## src/rtl/param_fir_engine_if.sv

```systemverilog
// -----------------------------------------------------------------------------
// param_fir_engine_if
// Bundles the sample, coefficient-store and status signals of param_fir_engine.
//   master : the driving side (sample source / host), drives the i* signals
//   slave  : the filter engine, drives the o* signals
// Signals:
//   iEnSample, iFirIn          sample strobe and signed sample
//   iCoeffiUpdateFlag          coefficient-update mode request
//   iCsnRam, iWrnRam           coefficient store select / write enable (low)
//   iAddrRam, iWrDtRam         coefficient index and write data
//   iNumOfTap                  active tap count
//   oRdDtRam                   coefficient readback
//   oFirOut, oFirValid         filtered output and its one-cycle valid pulse
//   oBusy, oOverrun            engine busy, sticky dropped-sample flag
// -----------------------------------------------------------------------------
interface param_fir_engine_if #(
  parameter int DW = 3,
  parameter int CW = 16,
  parameter int AW = 6,
  parameter int OW = 16
);
  logic                 iEnSample;
  logic signed [DW-1:0] iFirIn;
  logic                 iCoeffiUpdateFlag;
  logic                 iCsnRam;
  logic                 iWrnRam;
  logic [AW-1:0]        iAddrRam;
  logic signed [CW-1:0] iWrDtRam;
  logic [AW-1:0]        iNumOfTap;
  logic signed [CW-1:0] oRdDtRam;
  logic signed [OW-1:0] oFirOut;
  logic                 oFirValid;
  logic                 oBusy;
  logic                 oOverrun;

  modport master (
    output iEnSample, iFirIn, iCoeffiUpdateFlag, iCsnRam, iWrnRam,
           iAddrRam, iWrDtRam, iNumOfTap,
    input  oRdDtRam, oFirOut, oFirValid, oBusy, oOverrun
  );

  modport slave (
    input  iEnSample, iFirIn, iCoeffiUpdateFlag, iCsnRam, iWrnRam,
           iAddrRam, iWrDtRam, iNumOfTap,
    output oRdDtRam, oFirOut, oFirValid, oBusy, oOverrun
  );
endinterface

```

## src/rtl/param_fir_engine.sv

```systemverilog
// -----------------------------------------------------------------------------
// param_fir_engine
// Time-multiplexed FIR filter: one shared multiply-accumulate walks the active
// taps of a circular delay line once per accepted sample. Coefficients are
// loaded and read back through a small store that is only accessible while
// the engine sits in coefficient-update mode.
// Ports:
//   iClk_12M  system clock
//   iRsn      asynchronous active-low reset
//   bus       param_fir_engine_if.slave (sample, coefficient store, status)
// Optional feature:
//   FIR_ROUND_SAT_EN  when defined, round half-up before the output shift and
//                     saturate to the signed OW range; otherwise truncate and
//                     wrap to the low OW bits.
// -----------------------------------------------------------------------------
module param_fir_engine #(
  parameter int DW    = 3,
  parameter int CW    = 16,
  parameter int NTAP  = 33,
  parameter int AW    = 6,
  parameter int OW    = 16,
  parameter int SHIFT = 0
) (
  input logic               iClk_12M,
  input logic               iRsn,
  param_fir_engine_if.slave bus
);
  localparam int PW   = DW + CW;
  localparam int ACCW = DW + CW + AW;
  localparam logic [AW-1:0] NTAP_A = AW'(NTAP);
  localparam logic [AW-1:0] ONE_A  = AW'(1'b1);
  localparam logic [AW-1:0] ZERO_A = {AW{1'b0}};

  typedef enum logic [1:0] {
    IDLE   = 2'd0,
    UPDATE = 2'd1,
    MAC    = 2'd2,
    DONE   = 2'd3
  } state_t;

  state_t state_r, state_s;

  logic signed [CW-1:0]   coef_r [0:NTAP-1];
  logic signed [DW-1:0]   x_r    [0:NTAP-1];
  logic [AW-1:0]          wptr_r, wptr_nxt_s;
  logic [AW-1:0]          k_r, n_r, n_s, xidx_s;
  logic signed [ACCW-1:0] acc_r;
  logic signed [CW-1:0]   coef_k_s;
  logic signed [DW-1:0]   x_k_s;
  logic signed [PW-1:0]   prod_s;
  logic signed [OW-1:0]   out_s;
  logic                   accept_s, busy_s, overrun_s, mac_last_s;
  logic                   wr_s, rd_s, addr_ok_s;

  logic signed [CW-1:0]   rd_data_r;
  logic signed [OW-1:0]   fir_out_r;
  logic                   valid_r, busy_r, overrun_r;

  // State register.
  always_ff @(posedge iClk_12M or negedge iRsn) begin
    if (!iRsn) state_r <= IDLE;
    else       state_r <= state_s;
  end

  // Next-state logic; an update request in IDLE wins over a sample strobe.
  always_comb begin
    state_s = state_r;
    case (state_r)
      IDLE: begin
        if (bus.iCoeffiUpdateFlag) state_s = UPDATE;
        else if (bus.iEnSample)    state_s = MAC;
        else                       state_s = IDLE;
      end
      UPDATE: begin
        if (!bus.iCoeffiUpdateFlag) state_s = IDLE;
        else                        state_s = UPDATE;
      end
      MAC: begin
        if (mac_last_s) state_s = DONE;
        else            state_s = MAC;
      end
      DONE:    state_s = IDLE;
      default: state_s = IDLE;
    endcase
  end

  // FSM-derived controls: sample accept, store access, busy and overrun.
  always_comb begin
    accept_s  = (state_r == IDLE) && !bus.iCoeffiUpdateFlag && bus.iEnSample;
    busy_s    = (state_s != IDLE);
    addr_ok_s = (bus.iAddrRam < NTAP_A);
    wr_s      = (state_r == UPDATE) && !bus.iCsnRam && !bus.iWrnRam;
    rd_s      = (state_r == UPDATE) && !bus.iCsnRam && bus.iWrnRam;
    // Entering UPDATE is the only non-reset way to clear the sticky flag.
    if ((state_r == IDLE) && (state_s == UPDATE)) begin
      overrun_s = 1'b0;
    end else if (((state_r == MAC) || (state_r == DONE)) && bus.iEnSample) begin
      overrun_s = 1'b1;
    end else begin
      overrun_s = overrun_r;
    end
  end

  // Tap-count clamp, pointer advance and MAC operand fetch.
  always_comb begin
    if ((bus.iNumOfTap == ZERO_A) || (bus.iNumOfTap > NTAP_A)) n_s = NTAP_A;
    else                                                       n_s = bus.iNumOfTap;
    if (wptr_r == (NTAP_A - ONE_A)) wptr_nxt_s = ZERO_A;
    else                            wptr_nxt_s = wptr_r + ONE_A;
    // Tap k reads the sample written k strobes ago: (wptr - k) mod NTAP.
    if (wptr_r >= k_r) xidx_s = wptr_r - k_r;
    else               xidx_s = wptr_r + (NTAP_A - k_r);
    if (k_r < NTAP_A) coef_k_s = coef_r[k_r];
    else              coef_k_s = {CW{1'b0}};
    if (xidx_s < NTAP_A) x_k_s = x_r[xidx_s];
    else                 x_k_s = {DW{1'b0}};
    prod_s     = $signed({{DW{coef_k_s[CW-1]}}, coef_k_s}) *
                 $signed({{CW{x_k_s[DW-1]}}, x_k_s});
    mac_last_s = (k_r == (n_r - ONE_A));
  end

`ifdef FIR_ROUND_SAT_EN
  localparam logic signed [ACCW:0] RND =
    (SHIFT > 0) ? ((ACCW+1)'(1'b1) << ((SHIFT > 0) ? (SHIFT - 1) : 0))
                : {(ACCW+1){1'b0}};
  localparam logic signed [ACCW:0] OMAX =
    $signed({{(ACCW+2-OW){1'b0}}, {(OW-1){1'b1}}});
  localparam logic signed [ACCW:0] OMIN = ~OMAX;
  logic signed [ACCW:0] scaled_s;

  // Round half-up, arithmetic shift, then clamp to the signed output range.
  always_comb begin
    scaled_s = ($signed({acc_r[ACCW-1], acc_r}) + RND) >>> SHIFT;
    if (scaled_s > OMAX)      out_s = OMAX[OW-1:0];
    else if (scaled_s < OMIN) out_s = OMIN[OW-1:0];
    else                      out_s = scaled_s[OW-1:0];
  end
`else
  // Truncating arithmetic shift; the result wraps to the low OW bits.
  always_comb begin
    out_s = OW'(acc_r >>> SHIFT);
  end
`endif

  // Circular delay line and its write pointer.
  always_ff @(posedge iClk_12M or negedge iRsn) begin
    if (!iRsn) begin
      wptr_r <= ZERO_A;
      for (int i = 0; i < NTAP; i++) x_r[i] <= {DW{1'b0}};
    end else if (accept_s) begin
      x_r[wptr_nxt_s] <= bus.iFirIn;
      wptr_r          <= wptr_nxt_s;
    end
  end

  // Coefficient store; out-of-range writes are dropped.
  always_ff @(posedge iClk_12M or negedge iRsn) begin
    if (!iRsn) begin
      for (int i = 0; i < NTAP; i++) coef_r[i] <= {CW{1'b0}};
    end else if (wr_s && addr_ok_s) begin
      coef_r[bus.iAddrRam] <= bus.iWrDtRam;
    end
  end

  // Accumulator, tap index and latched tap count.
  always_ff @(posedge iClk_12M or negedge iRsn) begin
    if (!iRsn) begin
      acc_r <= {ACCW{1'b0}};
      k_r   <= ZERO_A;
      n_r   <= NTAP_A;
    end else if (accept_s) begin
      acc_r <= {ACCW{1'b0}};
      k_r   <= ZERO_A;
      n_r   <= n_s;
    end else if (state_r == MAC) begin
      acc_r <= acc_r + {{AW{prod_s[PW-1]}}, prod_s};
      k_r   <= k_r + ONE_A;
    end
  end

  // Registered outputs.
  always_ff @(posedge iClk_12M or negedge iRsn) begin
    if (!iRsn) begin
      rd_data_r <= {CW{1'b0}};
      fir_out_r <= {OW{1'b0}};
      valid_r   <= 1'b0;
      busy_r    <= 1'b0;
      overrun_r <= 1'b0;
    end else begin
      valid_r   <= (state_r == DONE);
      busy_r    <= busy_s;
      overrun_r <= overrun_s;
      if (state_r == DONE) fir_out_r <= out_s;
      if (rd_s) rd_data_r <= addr_ok_s ? coef_r[bus.iAddrRam] : {CW{1'b0}};
    end
  end

  assign bus.oRdDtRam  = rd_data_r;
  assign bus.oFirOut   = fir_out_r;
  assign bus.oFirValid = valid_r;
  assign bus.oBusy     = busy_r;
  assign bus.oOverrun  = overrun_r;
endmodule

```

## src/flat_wrapper.sv

```systemverilog
// flat-port wrapper written by rule: the top's interface ports become plain ports
module param_fir_engine_flat 
#(
  parameter int DW    = 3,
  parameter int CW    = 16,
  parameter int NTAP  = 33,
  parameter int AW    = 6,
  parameter int OW    = 16,
  parameter int SHIFT = 0
)
  (iClk_12M, iRsn, bus_iEnSample, bus_iFirIn, bus_iCoeffiUpdateFlag, bus_iCsnRam, bus_iWrnRam, bus_iAddrRam, bus_iWrDtRam, bus_iNumOfTap, bus_oRdDtRam, bus_oFirOut, bus_oFirValid, bus_oBusy, bus_oOverrun);
  param_fir_engine_if #(.DW(DW), .CW(CW), .AW(AW), .OW(OW)) bus_i ();
  input logic iClk_12M;
  input logic iRsn;
  input wire logic [$bits(bus_i.iEnSample)-1:0] bus_iEnSample;
  input wire logic [$bits(bus_i.iFirIn)-1:0] bus_iFirIn;
  input wire logic [$bits(bus_i.iCoeffiUpdateFlag)-1:0] bus_iCoeffiUpdateFlag;
  input wire logic [$bits(bus_i.iCsnRam)-1:0] bus_iCsnRam;
  input wire logic [$bits(bus_i.iWrnRam)-1:0] bus_iWrnRam;
  input wire logic [$bits(bus_i.iAddrRam)-1:0] bus_iAddrRam;
  input wire logic [$bits(bus_i.iWrDtRam)-1:0] bus_iWrDtRam;
  input wire logic [$bits(bus_i.iNumOfTap)-1:0] bus_iNumOfTap;
  output wire logic [$bits(bus_i.oRdDtRam)-1:0] bus_oRdDtRam;
  output wire logic [$bits(bus_i.oFirOut)-1:0] bus_oFirOut;
  output wire logic [$bits(bus_i.oFirValid)-1:0] bus_oFirValid;
  output wire logic [$bits(bus_i.oBusy)-1:0] bus_oBusy;
  output wire logic [$bits(bus_i.oOverrun)-1:0] bus_oOverrun;
  assign bus_i.iEnSample = bus_iEnSample;
  assign bus_i.iFirIn = bus_iFirIn;
  assign bus_i.iCoeffiUpdateFlag = bus_iCoeffiUpdateFlag;
  assign bus_i.iCsnRam = bus_iCsnRam;
  assign bus_i.iWrnRam = bus_iWrnRam;
  assign bus_i.iAddrRam = bus_iAddrRam;
  assign bus_i.iWrDtRam = bus_iWrDtRam;
  assign bus_i.iNumOfTap = bus_iNumOfTap;
  assign bus_oRdDtRam = bus_i.oRdDtRam;
  assign bus_oFirOut = bus_i.oFirOut;
  assign bus_oFirValid = bus_i.oFirValid;
  assign bus_oBusy = bus_i.oBusy;
  assign bus_oOverrun = bus_i.oOverrun;
  param_fir_engine #(.DW(DW), .CW(CW), .NTAP(NTAP), .AW(AW), .OW(OW), .SHIFT(SHIFT)) u_core (.iClk_12M(iClk_12M), .iRsn(iRsn), .bus(bus_i));
endmodule
```

## config.mk

```make
export PLATFORM = ihp-sg13g2
export DESIGN_NAME = param_fir_engine_flat
export DESIGN_NICKNAME = d
export VERILOG_FILES = /design/src/rtl/param_fir_engine_if.sv /design/src/rtl/param_fir_engine.sv /design/src/flat_wrapper.sv
export SDC_FILE = /design/constraint.sdc
export NUM_CORES = 1
export LEC_CHECK = 0
export BUFFER_PORTS_ARGS = -buffer_cell sg13g2_buf_2
export CAP_MARGIN = 15
export CORE_MARGIN = 20
export CORE_UTILIZATION = 35
export DETAILED_ROUTE_END_ITERATION = 7
export PLACE_DENSITY = 0.61
export SLEW_MARGIN = 20
export SYNTH_ARGS = -nofsm -noshare
export SYNTH_HDL_FRONTEND = slang
export SYNTH_SLANG_ARGS = --single-unit
```

## constraint.sdc

```tcl
create_clock -name iClk_12M -period 6.94 [get_ports iClk_12M]
set_clock_uncertainty 0.2 [all_clocks]
set_input_delay 0.694 -clock iClk_12M [delete_from_list [all_inputs] [get_ports iClk_12M]]
set_output_delay 0.694 -clock iClk_12M [all_outputs]
set_load 0.1 [all_outputs]
```

==> results of run 1 <==
-- critical path, delay by kind of cell (launching register included) --
kind | cells | cell delay (ns)
flip-flops | 1 | 0.24
buffers and inverters | 9 | 1.58
AND/OR/NAND/NOR | 16 | 2.27
XOR/XNOR | 3 | 0.48
AO/OA/AOI/OAI | 6 | 1.46
-- metrics by stage --
step                      power (uW)  utilization
after floorplan                12100            -
after global placement         12700        0.354
after detailed placement       12700        0.354
after CTS                      16300        0.379
after global routing           17100        0.379
final                          16500        0.379
-- state kept, by name (all words and copies together) (netlist names) --
register,count
u_core.bus.oOverrun,1
u_core.bus.oFirOut,16
u_core.k_r,6
u_core.n_r,6
u_core.wptr_r,6
u_core.coef_r,528
u_core.bus.oFirValid,1
u_core.bus.oRdDtRam,16
u_core.x_r,99
u_core.state_r,2
u_core.bus.oBusy,1
u_core.acc_r,16
-- cell usage in the layout, fill, tap and decap left out, types with 3 or more instances in the layout --
master / n
inv_1: 65
or4_1: 7
nor4_2: 16
mux4_1: 152
a21oi_1: 61
nor2b_1: 25
nand2_2: 6
xnor2_1: 62
xor2_1: 17
nand2_1: 169
nor4_1: 51
nor3_2: 7
nand4_1: 79
and2_1: 33
buf_2: 72
and3_1: 12
nand2b_1: 53
or3_1: 11
o21ai_1: 152
buf_1: 514
a21oi_2: 12
nor3_1: 101
nor2_1: 179
dfrbpq_1: 698
nand3b_1: 14
or2_1: 20
and4_1: 7
and3_2: 3
a22oi_1: 312
buf_16: 114
mux2_1: 720
nand3_1: 63
a21o_1: 31
a221oi_1: 41
-- per-layer routing --
layer | wire length (microns) | vias to the layer above | GRT usage | share of wire
Metal1 | - | 14600 | - | -
Metal2 | 83600 | 15300 | 0.204 | 0.46
Metal3 | 89100 | 1185 | 0.162 | 0.49
Metal4 | 7870 | 58 | 0.00264 | 0.043
Metal5 | 810 | - | 0.00100 | 0.0045
-- cell families (layout without fill, tap and decap cells) --
logic type	count (synthesis)	count (layout)
xor+xnor	79	79
buf+inv	529	767
simple gates	861	861
mux	872	872
compound gates	610	610
flops	698	698
-- path summary, 6_finish.rpt --
| kind | from | cells after the start | endpoint |
|---|---|---|---|
| worst min-delay path | u_core.bus.oFirOut[6]$_DFFE_PN0P_ | 2 | u_core.bus.oFirOut[6]$_DFFE_PN0P_ |
| worst max register to register | u_core.wptr_r[0]$_DFFE_PN0P_ | 34 | u_core.acc_r[14]$_DFFE_PN0P_ |
| max in group asynchronous | iRsn | 8 | u_core.coef_r[463]$_DFFE_PN0P_ |
| min in group asynchronous | iRsn | 1 | u_core.coef_r[43]$_DFFE_PN0P_ |
| worst min register to register | u_core.bus.oFirOut[6]$_DFFE_PN0P_ | 2 | u_core.bus.oFirOut[6]$_DFFE_PN0P_ |
| worst max-delay path | u_core.wptr_r[0]$_DFFE_PN0P_ | 34 | u_core.acc_r[14]$_DFFE_PN0P_ |
-- cell usage after synthesis, types with 53 or more instances --
cell        n
mux2_1    720
dfrbpq_1  698
buf_1     347
a22oi_1   312
nor2_1    179
nand2_1   169
mux4_1    152
o21ai_1   152
nor3_1    101
nand4_1    79
inv_1      65
nand3_1    63
xnor2_1    62
a21oi_1    61
buf_2      61
nand2b_1   53
-- area by class of cell --
class                   instances  area (sq um)  area share
flip-flops and latches        698         34200       0.435
clock buffers                 114          5170      0.0658
multi-input cells            2422         34400       0.438
inverters                      67           368     0.00469
repair buffers                586          4380      0.0558
-- power groups by stage --
stage,Combinational (uW),Clock (uW),Sequential [uW]
floorplan,5830,0,6250
global placement,6480,0,6190
detailed placement,6540,0,6190
CTS,6570,3630,6150
global route,7180,3780,6180
finish,6660,3640,6150
==> metrics.yaml, run 1 <==
critical_path:
  crit_path_end_kind: "flop"
  r2r_slack_ns: 0.57
  crit_type: "flop to flop"
  critical_path_arrival_ns: 6.40
  startpoint_type: "flop"
  cp_max_fo: 8
  cp_data_required_time_ns: 6.97
  cpMaxStageDelayCell: "a221oi_1"
  crit_top_cell: "buf_1"
  critPathMaxStageDelay_ns: 0.47
die:
  io_pins: 72
  die_height_microns: 497
  core_area_sq_mm: 0.207
  die_w_microns: 497
  dieArea_sq_mm: 0.247
  std_cell_rows: 120
  start_util: 0.353
  tap_cells: 0
route:
  vias: 31100
  drt-initial-drc-count: 1928
  final_antenna_net_count: 0
  drc_errors: 0
  via_per_inst: 8.01
  post_drt_wl_per_cell_microns: 46.6
  totalWireLength_microns: 181000
  drt_pass1_iterations: 5
synthesis:
  synth_compound_area_frac: 0.0887
  synth-seq-cells: 698
  postSynthAreaPerCell_sq_um: 20.1
  netlist_instances: 3649
  synth_top_area_frac: 0.467
  syn-num-nets: 3686
  synthMuxAreaShare: 0.258
  yosys_most_used_dff: "dfrbpq_1"
  synth_comb_area_leader: "multiplexers"
  synthesis.area_sq_mm: 0.0732
  synth_seq_area_share: 0.467
  synth.distinct_cells: 41
  yosys.area.top_type: "dfrbpq_1"
  synthSimpleGateAreaFrac: 0.108
  synthTopCellsByArea: "dfrbpq_1 47%, mux2_1 18%, mux4_1 7.9%"
  ys_warn_count: 1
  synthXorXnorAreaFrac: 0.0157
pwr:
  power_frac_seq: 0.374
  p_leak_uw: 8.56
  combPwrFrac: 0.405
  netSwitchingFraction: 0.322
  clockPowerShare: 0.221
  irDropWorstVdd_mv: 10.6
  switchingPower_uw: 5290
  cellInternalPower_uw: 11200
  powerDensity_mw_per_mm2: 209
timing:
  fin_crit_ns: 6.37
  hold_viol_final: 0
  setup_ws_ns: 0.573
  drv_slew: 0
  rsz0062_at_grt: "false"
  fin_hold_ws_ns: 0.0846
  fin_setup_tns_ns: 0
  drv_fanout: 1
  fin_crit_sh: 0.917
  worst_pin_slew_ns: 1.32
  max_clock_freq_ghz: 0.157
  maxSlewHeadroom: 0.474
  setup-violations-final: 0
clock_tree:
  cts_resized: 0
  cts.sinks: 698
  clk_latency_ns: 0.36
  cts-hold-fix-buffers: 0
  cts_setup_buffers: 0
  cts.htree.levels: 4
  clockBufferDepth: 3
  numCtsBuffers: 105
  cts_root_buf: "buf_16"
  path_clk_slew_ns: 0.03
  cts_tree: "done"
cells_and_area:
  area_growth_pct: 7.32
  drive_gt1_frac: 0.0612
  finalNonFillerCells: 3887
  n_antenna_cell: 0
  stdcell_area_sq_mm: 0.0785
  final_nets: 3917
  fillCellCount: 12400
place:
  place_hpwl_microns: 136000
  dp.cells: 3773
  gp_congestion: 0.514
  port_buffers: 71
  placed_cell_area_sq_mm: 0.0734
  dpl_worst_slack_ns: 0.695
flow_run:
  cap_violations: 0
global_route:
  grt_start_max_net_pins: 17
  grt_usage: 0.0917
  first_global_vias: 31400
  grt_pass1_wl_microns: 261000
  grt_antenna_before_repair: 1
  overflow: 0
hold_path:
  min_path_type: "flop to flop"
outcome:
  outcome: "complete, but fails checks"
  violations: "max-fanout violations"
Note: power is estimated with default switching activity, not from simulation.
==> run 2: changes to the inputs <==
CORE_UTILIZATION = 60   (was 35)
CTS_BUF_LIST = sg13g2_buf_8   (was default)
PLACE_DENSITY = 0.9   (was 0.61)
==> run 2 against run 1 <==
Compared with the run above:
- the run still ends with max-fanout violations unresolved
- design area fell by 3.2%
- sequential power barely moved
- die area fell by 39%
- first-iteration DRC count rose by 91%
- routed wire length fell by 6.4%
==> metrics.yaml, run 2 (synthesis gave the netlist of run 1 again) <==
outcome:
  outcome: "complete, but fails checks"
  violations: "max-fanout violations"
pwr:
  irDropWorstVdd_mv: 15.3
  clockPowerShare: 0.148
  netSwitchingFraction: 0.334
  powerDensity_mw_per_mm2: 197
  combPwrFrac: 0.441
  switchingPower_uw: 4990
  cellInternalPower_uw: 9950
  power_frac_seq: 0.412
  p_leak_uw: 3.30
  p_total_uw: 14900
hold_path:
  holdCritStartpoint: "u_core.bus.oFirOut[10]$_DFFE_PN0P_"
  min_path_type: "flop to flop"
  min_delay_worst_endpoint: "u_core.bus.oFirOut[10]$_DFFE_PN0P_"
  holdPathStages: 2
route:
  post_drt_wl_per_cell_microns: 43.7
  drt-initial-drc-count: 3682
  totalWireLength_microns: 170000
  final_antenna_net_count: 0
  via_per_inst: 8.43
  drt_pass1_iterations: 5
  vias: 32700
  drc_errors: 0
clock_tree:
  numCtsBuffers: 105
  clockBufferDepth: 3
  cts.sinks: 698
  cts_tree: "done"
  cts-hold-fix-buffers: 0
  cts.htree.levels: 4
  clk_latency_ns: 0.40
  path_clk_slew_ns: 0.03
  cts_resized: 0
  cts_root_buf: "buf_8"
  cts_setup_buffers: 0
critical_path:
  cp_data_required_time_ns: 7.00
  critPathMaxStageDelay_ns: 0.42
  crit_type: "flop to flop"
  cp_max_fo: 8
  crit_path_end_kind: "flop"
  rr_startpoint: "u_core.wptr_r[1]$_DFFE_PN0P_"
  r2r_slack_ns: 0.63
  startpoint_type: "flop"
  cpMaxStageDelayCell: "a221oi_1"
  r2r_cells: 30
  r2r-end: "u_core.acc_r[15]$_DFFE_PN0P_"
  crit_top_cell: "buf_1"
  critical_path_arrival_ns: 6.37
place:
  gp_congestion: 0.559
  place_hpwl_microns: 126000
  port_buffers: 71
  dp.cells: 3767
die:
  die_height_microns: 389
  dieArea_sq_mm: 0.152
  core_area_sq_mm: 0.120
  die_w_microns: 389
  start_util: 0.610
  tap_cells: 0
  std_cell_rows: 91
  io_pins: 72
cells_and_area:
  most-common-layout-cells: "720 x mux2_1, 698 x dfrbpq_1, 509 x buf_1"
  largest_reg_flops: 528
  final_nets: 3911
  final_util: 0.633
  n_antenna_cell: 0
  largest_registers: "u_core.coef_r x528, u_core.x_r x99"
  finalNonFillerCells: 3884
  final_common_cell: "mux2_1"
  area_growth_pct: 3.86
  top_register: "u_core.coef_r"
  drive_gt1_frac: 0.0613
timing:
  fin_hold_ws_ns: 0.0887
  hold_viol_final: 0
  fin_crit_sh: 0.910
  worst_pin_slew_ns: 1.25
  fin_setup_tns_ns: 0
  maxSlewHeadroom: 0.502
  setup-violations-final: 0
  max_clock_freq_ghz: 0.158
  drv_fanout: 1
  fin_crit_ns: 6.31
  rsz0062_at_grt: "false"
  drv_slew: 0
global_route:
  grt_start_max_net_pins: 17
  grt_pass1_wl_microns: 250000
  grt_usage: 0.140
  overflow: 0
  grt_antenna_before_repair: 0
  first_global_vias: 31300
flow_run:
  cap_violations: 0
## run 2: area by class of cell
| cell class | count | area [sq um] |
|---|---|---|
| fill | 5190 | 44000 |
| clock buffer | 113 | 2670 |
| multi-input combinational | 2422 | 34400 |
| sequential | 698 | 34200 |
| timing repair buffer | 580 | 4340 |
| inverter | 67 | 368 |
| clock inverter | 4 | 25.4 |
## run 2: how the worst max path moves through the flow
stage,cells after the start,end,startpoint
after floorplan,39,u_core.acc_r[14]$_DFFE_PN0P_,u_core.wptr_r[1]$_DFFE_PN0P_
after global placement,32,u_core.acc_r[14]$_DFFE_PN0P_,u_core.wptr_r[1]$_DFFE_PN0P_
after detailed placement,32,u_core.acc_r[14]$_DFFE_PN0P_,u_core.wptr_r[1]$_DFFE_PN0P_
after CTS,32,u_core.acc_r[14]$_DFFE_PN0P_,u_core.wptr_r[1]$_DFFE_PN0P_
after global routing,32,u_core.acc_r[14]$_DFFE_PN0P_,u_core.wptr_r[1]$_DFFE_PN0P_
final,30,u_core.acc_r[15]$_DFFE_PN0P_,u_core.wptr_r[1]$_DFFE_PN0P_
## run 2: through the flow
stage | setup slack [ns] | cell area [sq um]
6_report | 0.626 | 76000
5_1_grt | 0.126 | 76000
4_1_cts | 0.757 | 76000
3_5_place_dp | 0.775 | 73300
3_3_place_gp | 0.991 | 73300
2_1_floorplan | 2.27 | 73200
## run 2: critical path, delay by kind of cell, from the launching register on
| family | cells | cell delay (ns) |
|---|---|---|
| AND/OR/NAND/NOR | 12 | 1.88 |
| flip-flops | 1 | 0.25 |
| XOR/XNOR | 4 | 0.62 |
| multiplexers | 1 | 0.21 |
| AO/OA/AOI/OAI | 7 | 1.82 |
| buffers and inverters | 6 | 1.18 |
## run 2: power by group through the flow
stage / sequential [uW] / clock [uW] / combinational, uW
2_1_floorplan: 6250 / 0 / 5830
3_3_place_gp: 6180 / 0 / 6230
3_5_place_dp: 6200 / 0 / 6420
4_1_cts: 6150 / 2180 / 6450
5_1_grt: 6180 / 2320 / 7060
6_report: 6150 / 2210 / 6580
## run 2: layer usage
layer,vias to the layer above,routed length [microns],track usage
Metal1,14600,-,-
Metal2,15500,73100,0.324
Metal3,2524,76500,0.226
Metal4,118,18500,0.0189
Metal5,-,1540,0.00216
==> run 3: changes to the inputs <==
CELL_PAD_IN_SITES_DETAIL_PLACEMENT = 0   (was default)
CELL_PAD_IN_SITES_GLOBAL_PLACEMENT = 1   (was default)
CORE_UTILIZATION = 35   (was 60)
PLACE_DENSITY = 0.69   (was 0.9)
==> run 3 against run 2 <==
Compared with the run above:
- the run still ends with max-fanout violations unresolved
- hold slack lost 0.0075 ns
- critical endpoint is now u_core.acc_r[14]$_DFFE_PN0P_
- highest routed layer unchanged
- routed wire length increased by 4.4%
- global-route usage fell by 5.1 points
- cell count barely moved
- combinational power up 1%
- design area is essentially flat
- largest cell class unchanged
==> metrics.yaml, run 3 (synthesis gave the netlist of run 1 again) <==
global_route:
  grt_start_max_net_pins: 17
  metal3_usage: 0.156
  grt_antenna_before_repair: 2
  grt_pass1_wl_microns: 256000
  use_metal2: 0.205
  grt.busiest_layer: "Metal2"
  grt_use_metal4: 0.00131
  overflow: 0
  grt_usage: 0.0896
  first_global_vias: 30900
timing:
  fin_crit_ns: 6.32
  rsz0062_at_grt: "false"
  drv_slew: 0
  worst_pin_slew_ns: 1.25
  drv_fanout: 1
  max_clock_freq_ghz: 0.158
  maxSlewHeadroom: 0.501
  fin_setup_tns_ns: 0
  fin_crit_sh: 0.911
  setup-violations-final: 0
  hold_viol_final: 0
pwr:
  irDropWorstVdd_mv: 8.12
  powerDensity_mw_per_mm2: 198
  cellInternalPower_uw: 9950
  netSwitchingFraction: 0.338
  p_leak_uw: 8.62
  power_frac_seq: 0.408
  combPwrFrac: 0.442
  clockPowerShare: 0.150
  switchingPower_uw: 5100
clock_tree:
  clk_latency_ns: 0.40
  clockBufferDepth: 3
  cts-hold-fix-buffers: 0
  numCtsBuffers: 105
  path_clk_slew_ns: 0.03
  cts_setup_buffers: 0
  cts_tree: "done"
  cts_root_buf: "buf_8"
  cts.htree.levels: 4
  cts.sinks: 698
  cts_resized: 0
route:
  via_per_inst: 7.89
  final_antenna_net_count: 0
  drt-initial-drc-count: 2022
  post_drt_wl_per_cell_microns: 45.6
  drc_errors: 0
  totalWireLength_microns: 177000
  drt_pass1_iterations: 4
  vias: 30600
critical_path:
  cp_max_fo: 8
  startpoint_type: "flop"
  crit_path_end_kind: "flop"
  cp_data_required_time_ns: 7.03
  crit_type: "flop to flop"
  cpMaxStageDelayCell: "a221oi_1"
  critical_path_arrival_ns: 6.41
  critPathMaxStageDelay_ns: 0.42
  crit_top_cell: "buf_1"
cells_and_area:
  largest_reg_flops: 528
  final_common_cell: "mux2_1"
  n_antenna_cell: 0
  final_nets: 3906
  fillCellCount: 12700
  area_growth_pct: 3.83
  top_register: "u_core.coef_r"
  most-common-layout-cells: "720 x mux2_1, 698 x dfrbpq_1, 504 x buf_1"
  stdcell_area_sq_mm: 0.0760
  multi_input_area_sq_mm: 0.0344
  largest_registers: "u_core.coef_r x528, u_core.x_r x99"
  ff_latch_area_sq_mm: 0.0342
  drive_gt1_frac: 0.0608
flow_run:
  cap_violations: 0
die:
  dieArea_sq_mm: 0.247
  io_pins: 72
  start_util: 0.353
  die_height_microns: 497
  core_area_sq_mm: 0.207
  std_cell_rows: 120
  die_w_microns: 497
  tap_cells: 0
place:
  gp_congestion: 0.494
  port_buffers: 71
  place_hpwl_microns: 133000
  placed_cell_area_sq_mm: 0.0733
hold_path:
  min_path_type: "flop to flop"
outcome:
  outcome: "complete, but fails checks"
  violations: "max-fanout violations"
## run 3: cell count changes in the layout (fill, tap and decap cells not counted), sizes merged
cell	previous run	this run
buf	693	688
inv	71	73
## run 3: critical path, delay by kind of cell, from the launching register on
kind | cells | cell delay (ns)
simple gates | 16 | 2.62
buf+inv | 7 | 1.29
compound gates | 5 | 1.15
xor+xnor | 3 | 0.49
flops | 1 | 0.26
mux | 1 | 0.19
## run 3: per-layer routing
metal   routed length (microns)  part of all wire  vias up
Metal2                    84700              0.48    15100
Metal3                    85500              0.48      952
Metal5                      298            0.0017        -
Metal4                     6620             0.037       20
Metal1                        -                 -    14600
## run 3: path summary, 6_finish.rpt
| kind | start | endpoint | slack, ns | depth (start not counted) |
|---|---|---|---|---|
| max in group asynchronous | iRsn | u_core.coef_r[515]$_DFFE_PN0P_ | 4.57 | 7 |
| setup / recovery | u_core.wptr_r[1]$_DFFE_PN0P_ | u_core.acc_r[14]$_DFFE_PN0P_ | 0.62 | 32 |
| setup reg to reg | u_core.wptr_r[1]$_DFFE_PN0P_ | u_core.acc_r[14]$_DFFE_PN0P_ | 0.62 | 32 |
| hold reg to reg | u_core.bus.oFirOut[6]$_DFFE_PN0P_ | u_core.bus.oFirOut[6]$_DFFE_PN0P_ | 0.08 | 2 |
| min in group asynchronous | iRsn | u_core.bus.oFirOut[15]$_DFFE_PN0P_ | 0.51 | 2 |
| hold / removal | u_core.bus.oFirOut[6]$_DFFE_PN0P_ | u_core.bus.oFirOut[6]$_DFFE_PN0P_ | 0.08 | 2 |
## run 3: final cells by class
cell class,count,share of cell area
Sequential cell,698,0.450
Multi-Input combinational cell,2422,0.453
Clock inverter,6,0.000430
Clock buffer,113,0.0351
Inverter,67,0.00485
Timing Repair Buffer,575,0.0566
## run 3: power by group through the flow
stage               sequential [uW]  clock [uW]  combinational [uW]
global route                   6180        2400                7200
finish                         6140        2260                6650
detailed placement             6200           0                6580
global placement               6200           0                6530
CTS                            6150        2250                6600
floorplan                      6250           0                5830
## run 3: stage by stage
| step | total power, uW | utilization | std cells | setup slack (ns) | hold slack, ns |
|---|---|---|---|---|---|
| finish | 15100 | 0.367 | 3881 | 0.616 | 0.0812 |
| global route | 15800 | 0.367 | 3881 | 0.110 | 0.101 |
| CTS | 15000 | 0.367 | 3881 | 0.687 | 0.0849 |
| detailed placement | 12800 | 0.354 | 3762 | 0.697 | 0.0760 |
| global placement | 12700 | 0.354 | 3762 | 0.843 | 0.0745 |
| floorplan | 12100 | - | 3649 | 2.27 | 0.0791 |
